File: src/rtl/pipe_stage_reg.sv
// Parametrised pipeline stage register placed between two core stages.
// Carries a valid bit alongside PC and instruction, supports stall (hold),
// multi-cycle flush (squash for a programmable number of edges) and keeps
// a saturating count of the bubbles it has written.
module pipe_stage_reg #(
  parameter int                 INSTR_W  = 16,
  parameter int                 PC_W     = 16,
  parameter logic [INSTR_W-1:0] NOP_WORD = {INSTR_W{1'b0}},
  parameter int                 FLUSH_W  = 2,
  parameter int                 PERF_W   = 16
) (
  input  logic               clk,
  input  logic               reset,
  input  logic               stall,
  input  logic [FLUSH_W-1:0] flush,
  input  logic               valid_in,
  input  logic [PC_W-1:0]    pc_in,
  input  logic [INSTR_W-1:0] instr_in,
  input  logic               perf_clr,
  output logic               valid_out,
  output logic [PC_W-1:0]    pc_out,
  output logic [INSTR_W-1:0] instr_out,
  output logic               squashing,
  output logic [PERF_W-1:0]  bubble_count
);

  // What the stage does on the coming edge, in decreasing priority.
  typedef enum logic [1:0] {
    ACT_FLUSH  = 2'd0,  // new flush request: write a bubble, reload squash count
    ACT_SQUASH = 2'd1,  // squash in progress: write a bubble, count down
    ACT_HOLD   = 2'd2,  // stall with no squash: keep everything
    ACT_LOAD   = 2'd3   // normal transfer from upstream
  } action_e;

  // Stage state.
  logic               r_valid;
  logic [PC_W-1:0]    r_pc;
  logic [INSTR_W-1:0] r_instr;
  logic [FLUSH_W-1:0] r_squash_cnt;
  logic [PERF_W-1:0]  r_bubble_count;

  // Next-state values.
  action_e            w_action;
  logic               w_valid_nxt;
  logic [PC_W-1:0]    w_pc_nxt;
  logic [INSTR_W-1:0] w_instr_nxt;
  logic [FLUSH_W-1:0] w_squash_cnt_nxt;
  logic               w_bubble;
  logic               w_count_full;
  logic [PERF_W-1:0]  w_bubble_count_nxt;

  // Classify the coming edge: flush beats squash beats stall beats load.
  always_comb begin
    w_action = ACT_LOAD;
    if (flush != '0) begin
      w_action = ACT_FLUSH;
    end else if (r_squash_cnt != '0) begin
      w_action = ACT_SQUASH;
    end else if (stall) begin
      w_action = ACT_HOLD;
    end
  end

  // Next payload, valid and squash count for the classified action.
  always_comb begin
    // NOTE: every output of this block gets a default first, so no path
    // leaves a signal unassigned and no latch is inferred.
    w_valid_nxt      = r_valid;
    w_pc_nxt         = r_pc;
    w_instr_nxt      = r_instr;
    w_squash_cnt_nxt = r_squash_cnt;
    w_bubble         = 1'b0;
    case (w_action)
      ACT_FLUSH: begin
        // A fresh flush reloads the count; it never adds to a running squash.
        w_valid_nxt      = 1'b0;
        w_pc_nxt         = pc_in;
        w_instr_nxt      = NOP_WORD;
        w_squash_cnt_nxt = flush - FLUSH_W'(1);
        w_bubble         = 1'b1;
      end
      ACT_SQUASH: begin
        // Squash cycles always elapse, even under stall. The PC keeps
        // following upstream so PC-relative logic sees the current fetch PC.
        w_valid_nxt      = 1'b0;
        w_pc_nxt         = pc_in;
        w_instr_nxt      = NOP_WORD;
        w_squash_cnt_nxt = r_squash_cnt - FLUSH_W'(1);
        w_bubble         = 1'b1;
      end
      ACT_HOLD: begin
        // Stall keeps everything as it is; holding is not a bubble.
        w_bubble = 1'b0;
      end
      ACT_LOAD: begin
        w_valid_nxt = valid_in;
        w_pc_nxt    = pc_in;
        w_instr_nxt = valid_in ? instr_in : NOP_WORD;
        w_bubble    = ~valid_in;
      end
      default: begin
        w_bubble = 1'b0;
      end
    endcase
  end

  // Bubble counter next value: clear wins, otherwise saturating increment.
  always_comb begin
    w_count_full       = (r_bubble_count == {PERF_W{1'b1}});
    w_bubble_count_nxt = r_bubble_count;
    if (perf_clr) begin
      w_bubble_count_nxt = '0;
    end else if (w_bubble && !w_count_full) begin
      w_bubble_count_nxt = r_bubble_count + PERF_W'(1);
    end
  end

  // Pipeline register: async reset to an invalid NOP with no squash pending.
  always_ff @(posedge clk or posedge reset) begin
    if (reset) begin
      r_valid      <= 1'b0;
      r_pc         <= '0;
      r_instr      <= NOP_WORD;
      r_squash_cnt <= '0;
    end else begin
      // NOTE: sequential state uses non-blocking assignments so every
      // register samples the pre-edge values, independent of block order.
      r_valid      <= w_valid_nxt;
      r_pc         <= w_pc_nxt;
      r_instr      <= w_instr_nxt;
      r_squash_cnt <= w_squash_cnt_nxt;
    end
  end

  // Bubble counter register, cleared by reset as well.
  always_ff @(posedge clk or posedge reset) begin
    if (reset) begin
      r_bubble_count <= '0;
    end else begin
      r_bubble_count <= w_bubble_count_nxt;
    end
  end

  assign valid_out    = r_valid;
  assign pc_out       = r_pc;
  assign instr_out    = r_instr;
  assign squashing    = (r_squash_cnt != '0);
  assign bubble_count = r_bubble_count;

endmodule

File: config.mk
export PLATFORM = asap7
export DESIGN_NAME = pipe_stage_reg
export DESIGN_NICKNAME = d
export VERILOG_FILES = /design/src/rtl/pipe_stage_reg.sv
export SDC_FILE = /design/constraint.sdc
export NUM_CORES = 1
export LEC_CHECK = 0
export BUFFER_PORTS_ARGS = -buffer_cell BUFx3_ASAP7_75t_R
export CAP_MARGIN = 10
export CORE_MARGIN = 1.5
export CORE_UTILIZATION = 45
export CORNER = TC
export DETAILED_ROUTE_END_ITERATION = 8
export GPL_TIMING_DRIVEN = 0
export PLACE_DENSITY = 0.72
export SYNTH_ARGS = -nofsm -noshare
export SYNTH_HDL_FRONTEND = slang
export SYNTH_SLANG_ARGS = --single-unit
File: constraint.sdc
# times in ps, capacitances in fF
create_clock -name clk -period 400 [get_ports clk]
set_input_delay 20 -clock clk [delete_from_list [all_inputs] [get_ports clk]]
set_output_delay 20 -clock clk [all_outputs]
set_load 5 [all_outputs]
==> run_results.csv, run 1 <==
group,metric,value,unit
clocking,cts_made_buffers,5,
global_routing,grt-ovfl-total,0,
drt,routedWlPerCell,1.62,microns
clocking,cts_tree,"built",
critical_path,cp-end-kind,"register",
critical_path,cp_top_family,"simple AND/OR/NAND/NOR gates",
drt,totalWireLength,854,microns
clocking,root_buffer,"BUFx2",
place,place_ws,88.7,ps
global_routing,use_m2,16.2,%
drt,drtIter0Drc,47,
floorplanning,die-area,140,sq um
clocking,cts.sinks,51,
critical_path,critPathKind,"reg -> reg",
clocking,post_cts_resize_count,0,
clocking,clkTransAtPathRegs,45,ps
sta,skew,5.71,ps
layout,stdcell_area,53.4,sq um
logic_synthesis,syn_avg_cell_area,0.147,sq um
clocking,h-tree-depth,2,
layout,nNetsFinal,500,
critical_path,crit_slowest_cell,"DFFASRHQNx1",
pwr,clock_power_share,27.5,%
global_routing,use_m4,2.58,%
clocking,clock_latency,57,ps
critical_path,max_stage_delay,86,ps
layout,area_delta_synth_final,51.4,%
floorplanning,die_w,11.9,microns
floorplanning,coreArea,76.0,sq um
sta,maxSlewHeadroom,70.1,%
sta,rsz0062_at_grt,"false",
layout,antenna_cells,0,
pwr,max-vdd-ir-drop,1.94,mV
pwr,p_total,236,uW
drt,vias,3001,
drt,via_per_inst,5.71,
drt,postRouteAntennaNets,0,
logic_synthesis,ys_warn_count,1,
global_routing,grt_pass1_wl,1350,microns
clocking,cts_buffer_depth,2,
critical_path,cp.arrival,355,ps
floorplanning,boundaryPins,89,
pwr,netSwitchingFraction,35.8,%
place,io_buffers,88,
pwr,combPwrFrac,28.2,%
sta,final_hold_viol_count,0,
pwr,p_leak,42.1,nW
global_routing,grtUsageTotal,7.44,%
critical_path,cp.required,439,ps
logic_synthesis,synth_cell_types,26,
layout,drive_above_1_share,47.8,%
run,cap_violations,0,
logic_synthesis,async_flop_share,100,%
sta,worst_slack,84.7,ps
logic_synthesis,ys.flop_type,"DFFASRHQNx1",
sta,finalSetupViolCount,0,
logic_synthesis,seq_area_frac_synth,54.8,%
critical_path,critPathBufInv,0,
layout,finish.utilization,70.2,%
logic_synthesis,ys_seq_elements,51,
critical_path,cp_num_cells,5,
global_routing,grt_most_used_layer,"M2",
global_routing,grt_pass1_vias,2818,
pwr,seq_power_share,44.3,%
min_path,hold_depth,3,
sta,max_freq,3170,MHz
drt,drc_errors,0,
place,dpl.hpwl,608,microns
floorplanning,start_util,46.4,%
run_status,status,"complete, no violations",
critical_path,worstPathCellList,"OR4x2, OR5x2, OR2x2, OR3x1, AOI21x1",
pwr,cellPowerDensity,4420,nW/um^2
critical_path,start_kind,"register",
sta,worstMarginPinSlew,95.8,ps
global_routing,grtUsagem3,15.1,%
logic_synthesis,synthCells,240,
sta,post-route-period-util,78.8,%
layout,nFillCells,389,
drt,drtPass1Iterations,2,
global_routing,grt_max_degree,33,
place,place_congestion,0.523,
sta,fin_tns_setup,0,ps
pwr,p_switching,84.4,uW
sta,fin_crit,315,ps
floorplanning,num_rows,32,
place,place_area,47.3,sq um
sta,slew_violations,0,
min_path,holdCritPathClass,"in -> reg",
floorplanning,die_h,11.9,microns
pwr,internal-power,152,uW
logic_synthesis,synth_area,35.3,sq um
critical_path,worstRegToRegCells,5,
critical_path,crit_fanout,7,
path summary, 6_finish.rpt:
check                           slack (ps)        startpoint                to
max in group asynchronous              309             reset  bubble_count[12]
min in group asynchronous                8             reset      instr_out[5]
worst min register to register          65  bubble_count[15]  bubble_count[15]
worst max-delay path                    85   bubble_count[4]  bubble_count[15]
worst max register to register          85   bubble_count[4]  bubble_count[15]
worst min-delay path                     5          valid_in     instr_out[12]
final cells by class:
class	count	area [sq um]	area share (%)
plain buffers	8	0.583	1.09
clock buffers	6	0.437	0.819
clock inverters	2	0.146	0.273
inverters	56	2.46	4.61
multi-input cells	124	12.8	24.1
flip-flops and latches	51	19.3	36.2
well taps	64	1.87	3.50
tie cells	51	2.23	4.18
repair buffers	164	13.5	25.3
power by group through the flow:
stage                     Clock [mW]  Sequential, mW  Combinational [mW]
final                         0.0649           0.105              0.0666
after detailed placement           0           0.108              0.0540
after global placement             0           0.108              0.0525
after floorplan                    0           0.108              0.0325
after global routing          0.0697           0.105              0.0696
after CTS                     0.0658           0.105              0.0664
layer usage:
metal  share of wire (%)  vias up  wire length (microns)
M7                     0        -                      0
M6                     0        0                      0
M5                   5.2        0                     44
M4                    10       50                     87
M3                    48      194                    408
M2                    37     1584                    314
M1                     -     1173                      -
cell families (layout without fill, tap and decap cells):
logic type             count (synthesis)  in the layout  share of synthesized area [%]
AND/OR/NAND/NOR                       66             66                           17.6
buffers and inverters                 64            236                           8.60
AO/OA/AOI/OAI                         52             52                           15.9
flip-flops                            51             51                           54.8
XOR/XNOR                               6              6                           2.89
other                                  1             51                          0.124
synth_stat cells, types with 2 or more instances:
cell type | instances | share of area (%)
OAI21x1 | 7 | 2.3
INVx1 | 56 | 6.9
AO32x1 | 16 | 5.3
AND2x2 | 24 | 6.0
NOR3x1 | 2 | 0.91
NOR2x1 | 4 | 0.99
AOI21x1 | 4 | 1.3
AO21x1 | 19 | 4.7
BUFx2 | 8 | 1.7
DFFASRHQNx1 | 51 | 55
OR2x2 | 5 | 1.2
AND3x1 | 8 | 2.0
OR5x1 | 2 | 0.66
OA211x2 | 4 | 1.3
OR3x1 | 10 | 2.5
NAND2x1 | 2 | 0.50
XNOR2x1 | 4 | 2.0
OR4x1 | 5 | 1.4
XNOR2x2 | 2 | 0.91
cells in the final DEF (no fill, tap or decap):
master,count
BUFx2,89
BUFx3,88
INVx1,55
DFFASRHQNx1,51
TIEHIx1,51
AND2x2,24
AO21x1,19
AO32x1,16
OR3x1,10
AND3x1,8
OAI21x1,7
OR2x2,5
OR4x1,5
NOR2x1,4
AOI21x1,4
OA211x2,4
XNOR2x1,4
NOR3x1,2
OR5x1,2
NAND2x1,2
XNOR2x2,2
INVx3,2
AO31x2,1
OR4x2,1
OR5x2,1
NAND3x1,1
AND3x2,1
OA21x2,1
INVx2,1
BUFx16f,1
stage by stage:
| stage | hold slack [ps] | std cells |
|---|---|---|
| 2_1_floorplan | 14.6 | 290 |
| 3_3_place_gp | 35.3 | 442 |
| 3_5_place_dp | 35.7 | 443 |
| 4_1_cts | 3.06 | 526 |
| 5_1_grt | 0.776 | 526 |
| 6_report | 4.76 | 526 |
tightest hold or removal path: cells and delay by family:
kind,cells,cell delay (ps)
AO/OA/AOI/OAI,1,26
AND/OR/NAND/NOR,1,24
buffers and inverters,1,14
sequential cells by signal, indices dropped and copies added, names as in the netlist:
name	count
instr_out	16
r_squash_cnt	2
valid_out	1
bubble_count	16
pc_out	16
timing repair:
item | in CTS | in global routing
hold buffers | 75 | 0
setup buffers | 0 | 0
endpoints found under the setup margin | 0 | 0
hold endpoints to repair | 58 | 0
No activity file was read; power rests on OpenSTA's default activity.
==> run 2, diff against run 1 <==
Settings changed: ABC_AREA set to 1, PLACE_DENSITY 0.72 to 0.71.
Clock period 400 ps to 320 ps, I/O delays scaled along.
==> run 2 against run 1 <==
Wire length is 16% higher. Worst setup slack worse by 67 ps. Synthesized cell count grew 21%. Synthesized area up 14%. Critical path type unchanged. Largest cell class unchanged.
==> run_results.csv, run 2 <==
group,metric,value,unit
run_status,status,"complete, no violations",
sta,fin_tns_setup,0,ps
logic_synthesis,synth_area,40.2,sq um
critical_path,critPathKind,"reg -> reg",
drt,drc_errors,0,
floorplanning,coreArea,86.3,sq um
floorplanning,start_util,46.6,%
layout,antenna_cells,0,
layout,final_cell_mix,"BUFx2 (112), BUFx3 (86), INVx1 (58)",
sta,max_freq,3310,MHz
logic_synthesis,seq_area_frac_synth,48.1,%
logic_synthesis,syn_avg_cell_area,0.138,sq um
sta,rsz0062_at_grt,"false",
place,dpl.hpwl,681,microns
global_routing,grt_max_degree,28,
logic_synthesis,synth_cell_types,22,
layout,layout_commonest_cell,"BUFx2",
global_routing,grtUsageTotal,7.79,%
drt,vias,3408,
global_routing,grt_pass1_vias,3333,
critical_path,cp-end-kind,"register",
layout,drive_above_1_share,43.9,%
sta,skew,6.38,ps
drt,m3WireLength,508,microns
global_routing,grt-ovfl-total,0,
pwr,max-vdd-ir-drop,1.95,mV
clocking,root_buffer,"BUFx2",
clocking,ctsHoldBuffers,88,
layout,area_delta_synth_final,49.6,%
drt,via_per_inst,5.67,
layout,stdcell_area,60.1,sq um
min_path,holdCritPathClass,"in -> reg",
logic_synthesis,synthCells,290,
critical_path,crit_fanout,10,
layout,nFillCells,446,
pwr,p_leak,47.9,nW
logic_synthesis,synth_top_area_share,48.1,%
layout,nNetsFinal,571,
sta,post-route-period-util,94.4,%
sta,fin_crit,302,ps
clocking,cts_buffer_depth,2,
floorplanning,num_rows,34,
sta,slew_violations,0,
clocking,h-tree-depth,2,
floorplanning,die_h,12.4,microns
drt,drtIter0Drc,61,
floorplanning,die-area,155,sq um
clocking,cts_tree,"built",
clocking,clkTransAtPathRegs,47,ps
logic_synthesis,async_flop_share,100,%
floorplanning,die_w,12.4,microns
logic_synthesis,ys_warn_count,1,
clocking,post-cts-setup-buffer-count,0,
drt,drtPass1Iterations,3,
drt,maxUsedRoutingLayer,"M5",
pwr,cellPowerDensity,5230,nW/um^2
drt,routedWlPerCell,1.65,microns
clocking,clock_latency,59,ps
drt,wl_m2,336,microns
global_routing,grt_pass1_wl,1560,microns
logic_synthesis,synthTopCellsByArea,"DFFASRHQNx1 (48%), INVx1 (6.4%), NAND2x1 (6.1%)",
floorplanning,boundaryPins,89,
critical_path,start_kind,"register",
critical_path,cp.required,359,ps
sta,finalSetupViolCount,0,
logic_synthesis,synth.most_common_cell,"INVx1",
drt,totalWireLength,992,microns
logic_synthesis,ys.flop_type,"DFFASRHQNx1",
place,io_buffers,86,
clocking,cts.sinks,51,
drt,wl_m4,112,microns
critical_path,cp.arrival,341,ps
drt,postRouteAntennaNets,0,
logic_synthesis,yosysTopAreaCell,"DFFASRHQNx1",
clocking,post_cts_resize_count,0,
sta,maxSlewHeadroom,63.5,%
run,cap_violations,0,
sta,worstMarginPinSlew,117,ps
place,place_congestion,0.545,
clocking,cts_made_buffers,5,
place,place_area,52.2,sq um
logic_synthesis,ys_seq_elements,51,
logic_synthesis,synthTopCellsByCount,"INVx1 (59), DFFASRHQNx1 (51), NAND2x1 (28), NOR2x1 (28), AO21x1 (19)",
sta,final_hold_viol_count,0,
-- run 2: changes by cell type after synthesis, moves of 5 or more --
cell / previous run / this run
NAND2x1: 2 / 28
NOR2x1: 4 / 28
AND2x2: 24 / 6
AO22x1: 0 / 16
AO32x1: 16 / 0
NAND2x2: 0 / 10
OAI21x1: 7 / 17
AND3x1: 8 / 17
AOI21x1: 4 / 9
OR3x1: 10 / 5
OR4x1: 5 / 0
-- run 2: final timing paths --
check / start / endpoint / slack, ps / cells past startpoint
max: bubble_count[0] / bubble_count[14] / 18 / 8
min in group asynchronous: reset / instr_out[7] / 8 / 4
max in group asynchronous: reset / pc_out[7] / 232 / 5
min: pc_in[2] / pc_out[2] / 2 / 4
max reg2reg: bubble_count[0] / bubble_count[14] / 18 / 8
min reg2reg: instr_out[13] / instr_out[13] / 68 / 2
-- run 2: critical path, cell delays in order (launching register included) --
cell,delay [ps]
DFFASRHQNx1,83
NOR2x2,29
NAND2x2,28
NOR2x2,29
NAND2x2,24
AOI21x1,14
BUFx6f,27
BUFx6f,28
OAI21x1,16
-- run 2: layer usage --
| metal | vias to the layer above | track usage, % |
|---|---|---|
| M1 | 1331 | - |
| M4 | 53 | 3.98 |
| M5 | 0 | 2.05 |
| M3 | 212 | 16.2 |
| M6 | 0 | 0 |
| M7 | - | 0 |
| M2 | 1812 | 15.8 |
-- run 2: logic make-up after synthesis --
kind of cell | synth area share [%]
simple gates | 23.2
compound gates | 18.3
buf+inv | 9.84
flops | 48.1
other cells | 0.109
xor+xnor | 0.399
-- run 2: layout make-up --
class	instances	area, sq um	area share, %
Timing Repair Buffer	185	15.0	25.0
Clock inverter	1	0.0875	0.146
Tap cell	68	1.98	3.30
Sequential cell	51	19.3	32.2
Buffer	11	1.14	1.89
Inverter	63	2.83	4.71
Tie cell	51	2.23	3.71
Clock buffer	7	0.642	1.07
Multi-Input combinational cell	164	16.8	28.0
-- run 2: per-stage QoR --
stage | util [%] | setup slack (ps) | hold slack (ps) | total power [mW] | instances
2_1_floorplan | - | 47.6 | 22.7 | 0.178 | 340
3_3_place_gp | 60.1 | 25.7 | 37.8 | 0.202 | 494
3_5_place_dp | 60.5 | 20.5 | 38.2 | 0.204 | 495
4_1_cts | 68.8 | 16.3 | 0.0525 | 0.312 | 591
5_1_grt | 69.6 | 1.13 | 0.172 | 0.323 | 601
6_report | 69.6 | 18.0 | 1.90 | 0.314 | 601
-- run 2: power breakdown --
group / internal [mW] / switching [mW]
sequential: 0.127 / 0.00389
combinational: 0.0423 / 0.0467
clock: 0.0337 / 0.0605
total: 0.203 / 0.111
==> run 3, diff against run 2 <==
Settings changed: PLACE_DENSITY 0.71 to 0.75.
==> run 3 against run 2 <==
Sequential share of layout area is 0.27 points higher. Design area fell by 0.83%. Non-clock buffer count fell by 4. First-iteration DRC count shrank 9.8%. Clock power is 15% lower. Critical endpoint is now bubble_count[7]. Largest cell class unchanged. Largest power group unchanged. Highest routed layer unchanged.
==> run_results.csv, run 3 (synthesized netlist as in run 2, its figures left out) <==
group,metric,value,unit
drt,postRouteAntennaNets,0,
place,place_congestion,0.548,
clocking,cts_buffer_depth,2,
pwr,p_leak,47.5,nW
global_routing,grtUsageTotal,7.66,%
clocking,clock_latency,57,ps
sta,worstMarginPinSlew,103,ps
layout,final_cell_mix,"BUFx2 (107), BUFx3 (86), INVx1 (58)",
run,cap_violations,0,
place,io_buffers,86,
min_path,holdCritPathClass,"in -> reg",
sta,fin_tns_setup,0,ps
clocking,clkTransAtPathRegs,47,ps
drt,totalWireLength,943,microns
critical_path,r2r_start,"bubble_count[0]",
floorplanning,coreArea,86.3,sq um
sta,final_hold_viol_count,0,
clocking,root_buffer,"BUFx2",
global_routing,grt_pass1_vias,3351,
critical_path,regToRegSetupSlack,18,ps
clocking,cts_made_buffers,5,
sta,finalSetupViolCount,0,
sta,slew_violations,0,
clocking,h-tree-depth,2,
drt,vias,3355,
critical_path,crit_start,"bubble_count[0]",
sta,fin_crit,302,ps
min_path,hold_start,"instr_in[10]",
critical_path,critPathKind,"reg -> reg",
floorplanning,start_util,46.6,%
drt,drc_errors,0,
clocking,cts_tree,"built",
floorplanning,boundaryPins,89,
drt,maxUsedRoutingLayer,"M5",
global_routing,grt-ovfl-total,0,
drt,routedWlPerCell,1.58,microns
floorplanning,die_w,12.4,microns
clocking,cts.sinks,51,
critical_path,cp.arrival,342,ps
drt,via_per_inst,5.63,
drt,wl_m2,311,microns
pwr,max-vdd-ir-drop,1.97,mV
critical_path,endpoint,"bubble_count[7]",
sta,max_freq,3310,MHz
layout,finish.utilization,69.1,%
floorplanning,num_rows,34,
drt,drtPass1Iterations,2,
layout,nNetsFinal,567,
sta,maxSlewHeadroom,67.7,%
place,dpl.hpwl,676,microns
critical_path,crit_fanout,10,
floorplanning,die_h,12.4,microns
critical_path,worstRegToRegCells,8,
drt,drtIter0Drc,55,
sta,rsz0062_at_grt,"false",
layout,nFillCells,469,
sta,post-route-period-util,94.3,%
global_routing,grt_max_degree,31,
drt,m3WireLength,489,microns
layout,layout_commonest_cell,"BUFx2",
critical_path,start_kind,"register",
critical_path,cp-end-kind,"register",
run_status,status,"complete, no violations",
global_routing,grt_pass1_wl,1540,microns
layout,antenna_cells,0,
critical_path,cp.required,360,ps
pwr,cellPowerDensity,5000,nW/um^2
floorplanning,die-area,155,sq um
critical_path,reg2reg_to,"bubble_count[7]",
layout,drive_above_1_share,43.4,%
drt,wl_m4,96,microns
sta,skew,5.78,ps
layout,area_delta_synth_final,48.3,%
-- run 3: worst min-delay path by stage --
| stage | slack [ps] | cells past startpoint | to |
|---|---|---|---|
| after floorplan | 23 | 1 | instr_out[0] |
| after global placement | 38 | 2 | instr_out[9] |
| after detailed placement | 38 | 2 | instr_out[2] |
| after CTS | 0.02 | 4 | pc_out[6] |
| after global routing | 0.1 | 4 | instr_out[10] |
| final | 2 | 4 | instr_out[10] |
-- run 3: where the power goes --
| group | internal (mW) | switching, mW | total, mW |
|---|---|---|---|
| clock network | 0.0191 | 0.0607 | 0.0798 |
| logic | 0.0413 | 0.0458 | 0.0871 |
| registers | 0.127 | 0.00381 | 0.131 |
| total | 0.188 | 0.110 | 0.298 |
-- run 3: repair_timing --
item,4_1_cts,5_1_grt
hold buffers,91,3
endpoints found under the hold margin,60,3
setup buffers,0,0
resized for setup,0,0
-- run 3: final cells by class --
cell class,count,area [sq um],area share [%]
clock buffers,5,0.365,0.612
multi-input cells,164,16.8,28.2
tie cells,51,2.23,3.75
clock inverters,2,0.160,0.269
flip-flops and latches,51,19.3,32.5
well taps,68,1.98,3.33
inverters,63,2.83,4.75
repair buffers,181,14.7,24.7
plain buffers,11,1.14,1.91
-- run 3: per-layer routing --
layer,up-vias,GRT usage (%)
M5,0,2.26
M6,0,0
M4,54,3.35
M7,-,0
M3,194,16.7
M2,1785,14.8
M1,1322,-
-- run 3: critical path: stages (launching register included) --
cell and delay, ps:
DFFASRHQNx1 83, NOR2x2 30, NAND2x2 28, NOR2x2 30, NAND2x2 23, AOI21x1 13
BUFx6f 27, BUFx6f 28, OAI21x1 15
-- run 3: stage by stage --
step / cells / power, mW / cell area (sq um) / hold slack (ps) / setup slack (ps)
finish: 596 / 0.298 / 59.6 / 1.82 / 18.1
global placement: 494 / 0.202 / 51.8 / 37.8 / 24.5
global route: 596 / 0.307 / 59.6 / 0.148 / 3.99
CTS: 593 / 0.298 / 59.3 / 0.0165 / 17.2
detailed placement: 495 / 0.204 / 52.2 / 38.2 / 22.8
floorplan: 340 / 0.178 / 42.3 / 22.7 / 47.6
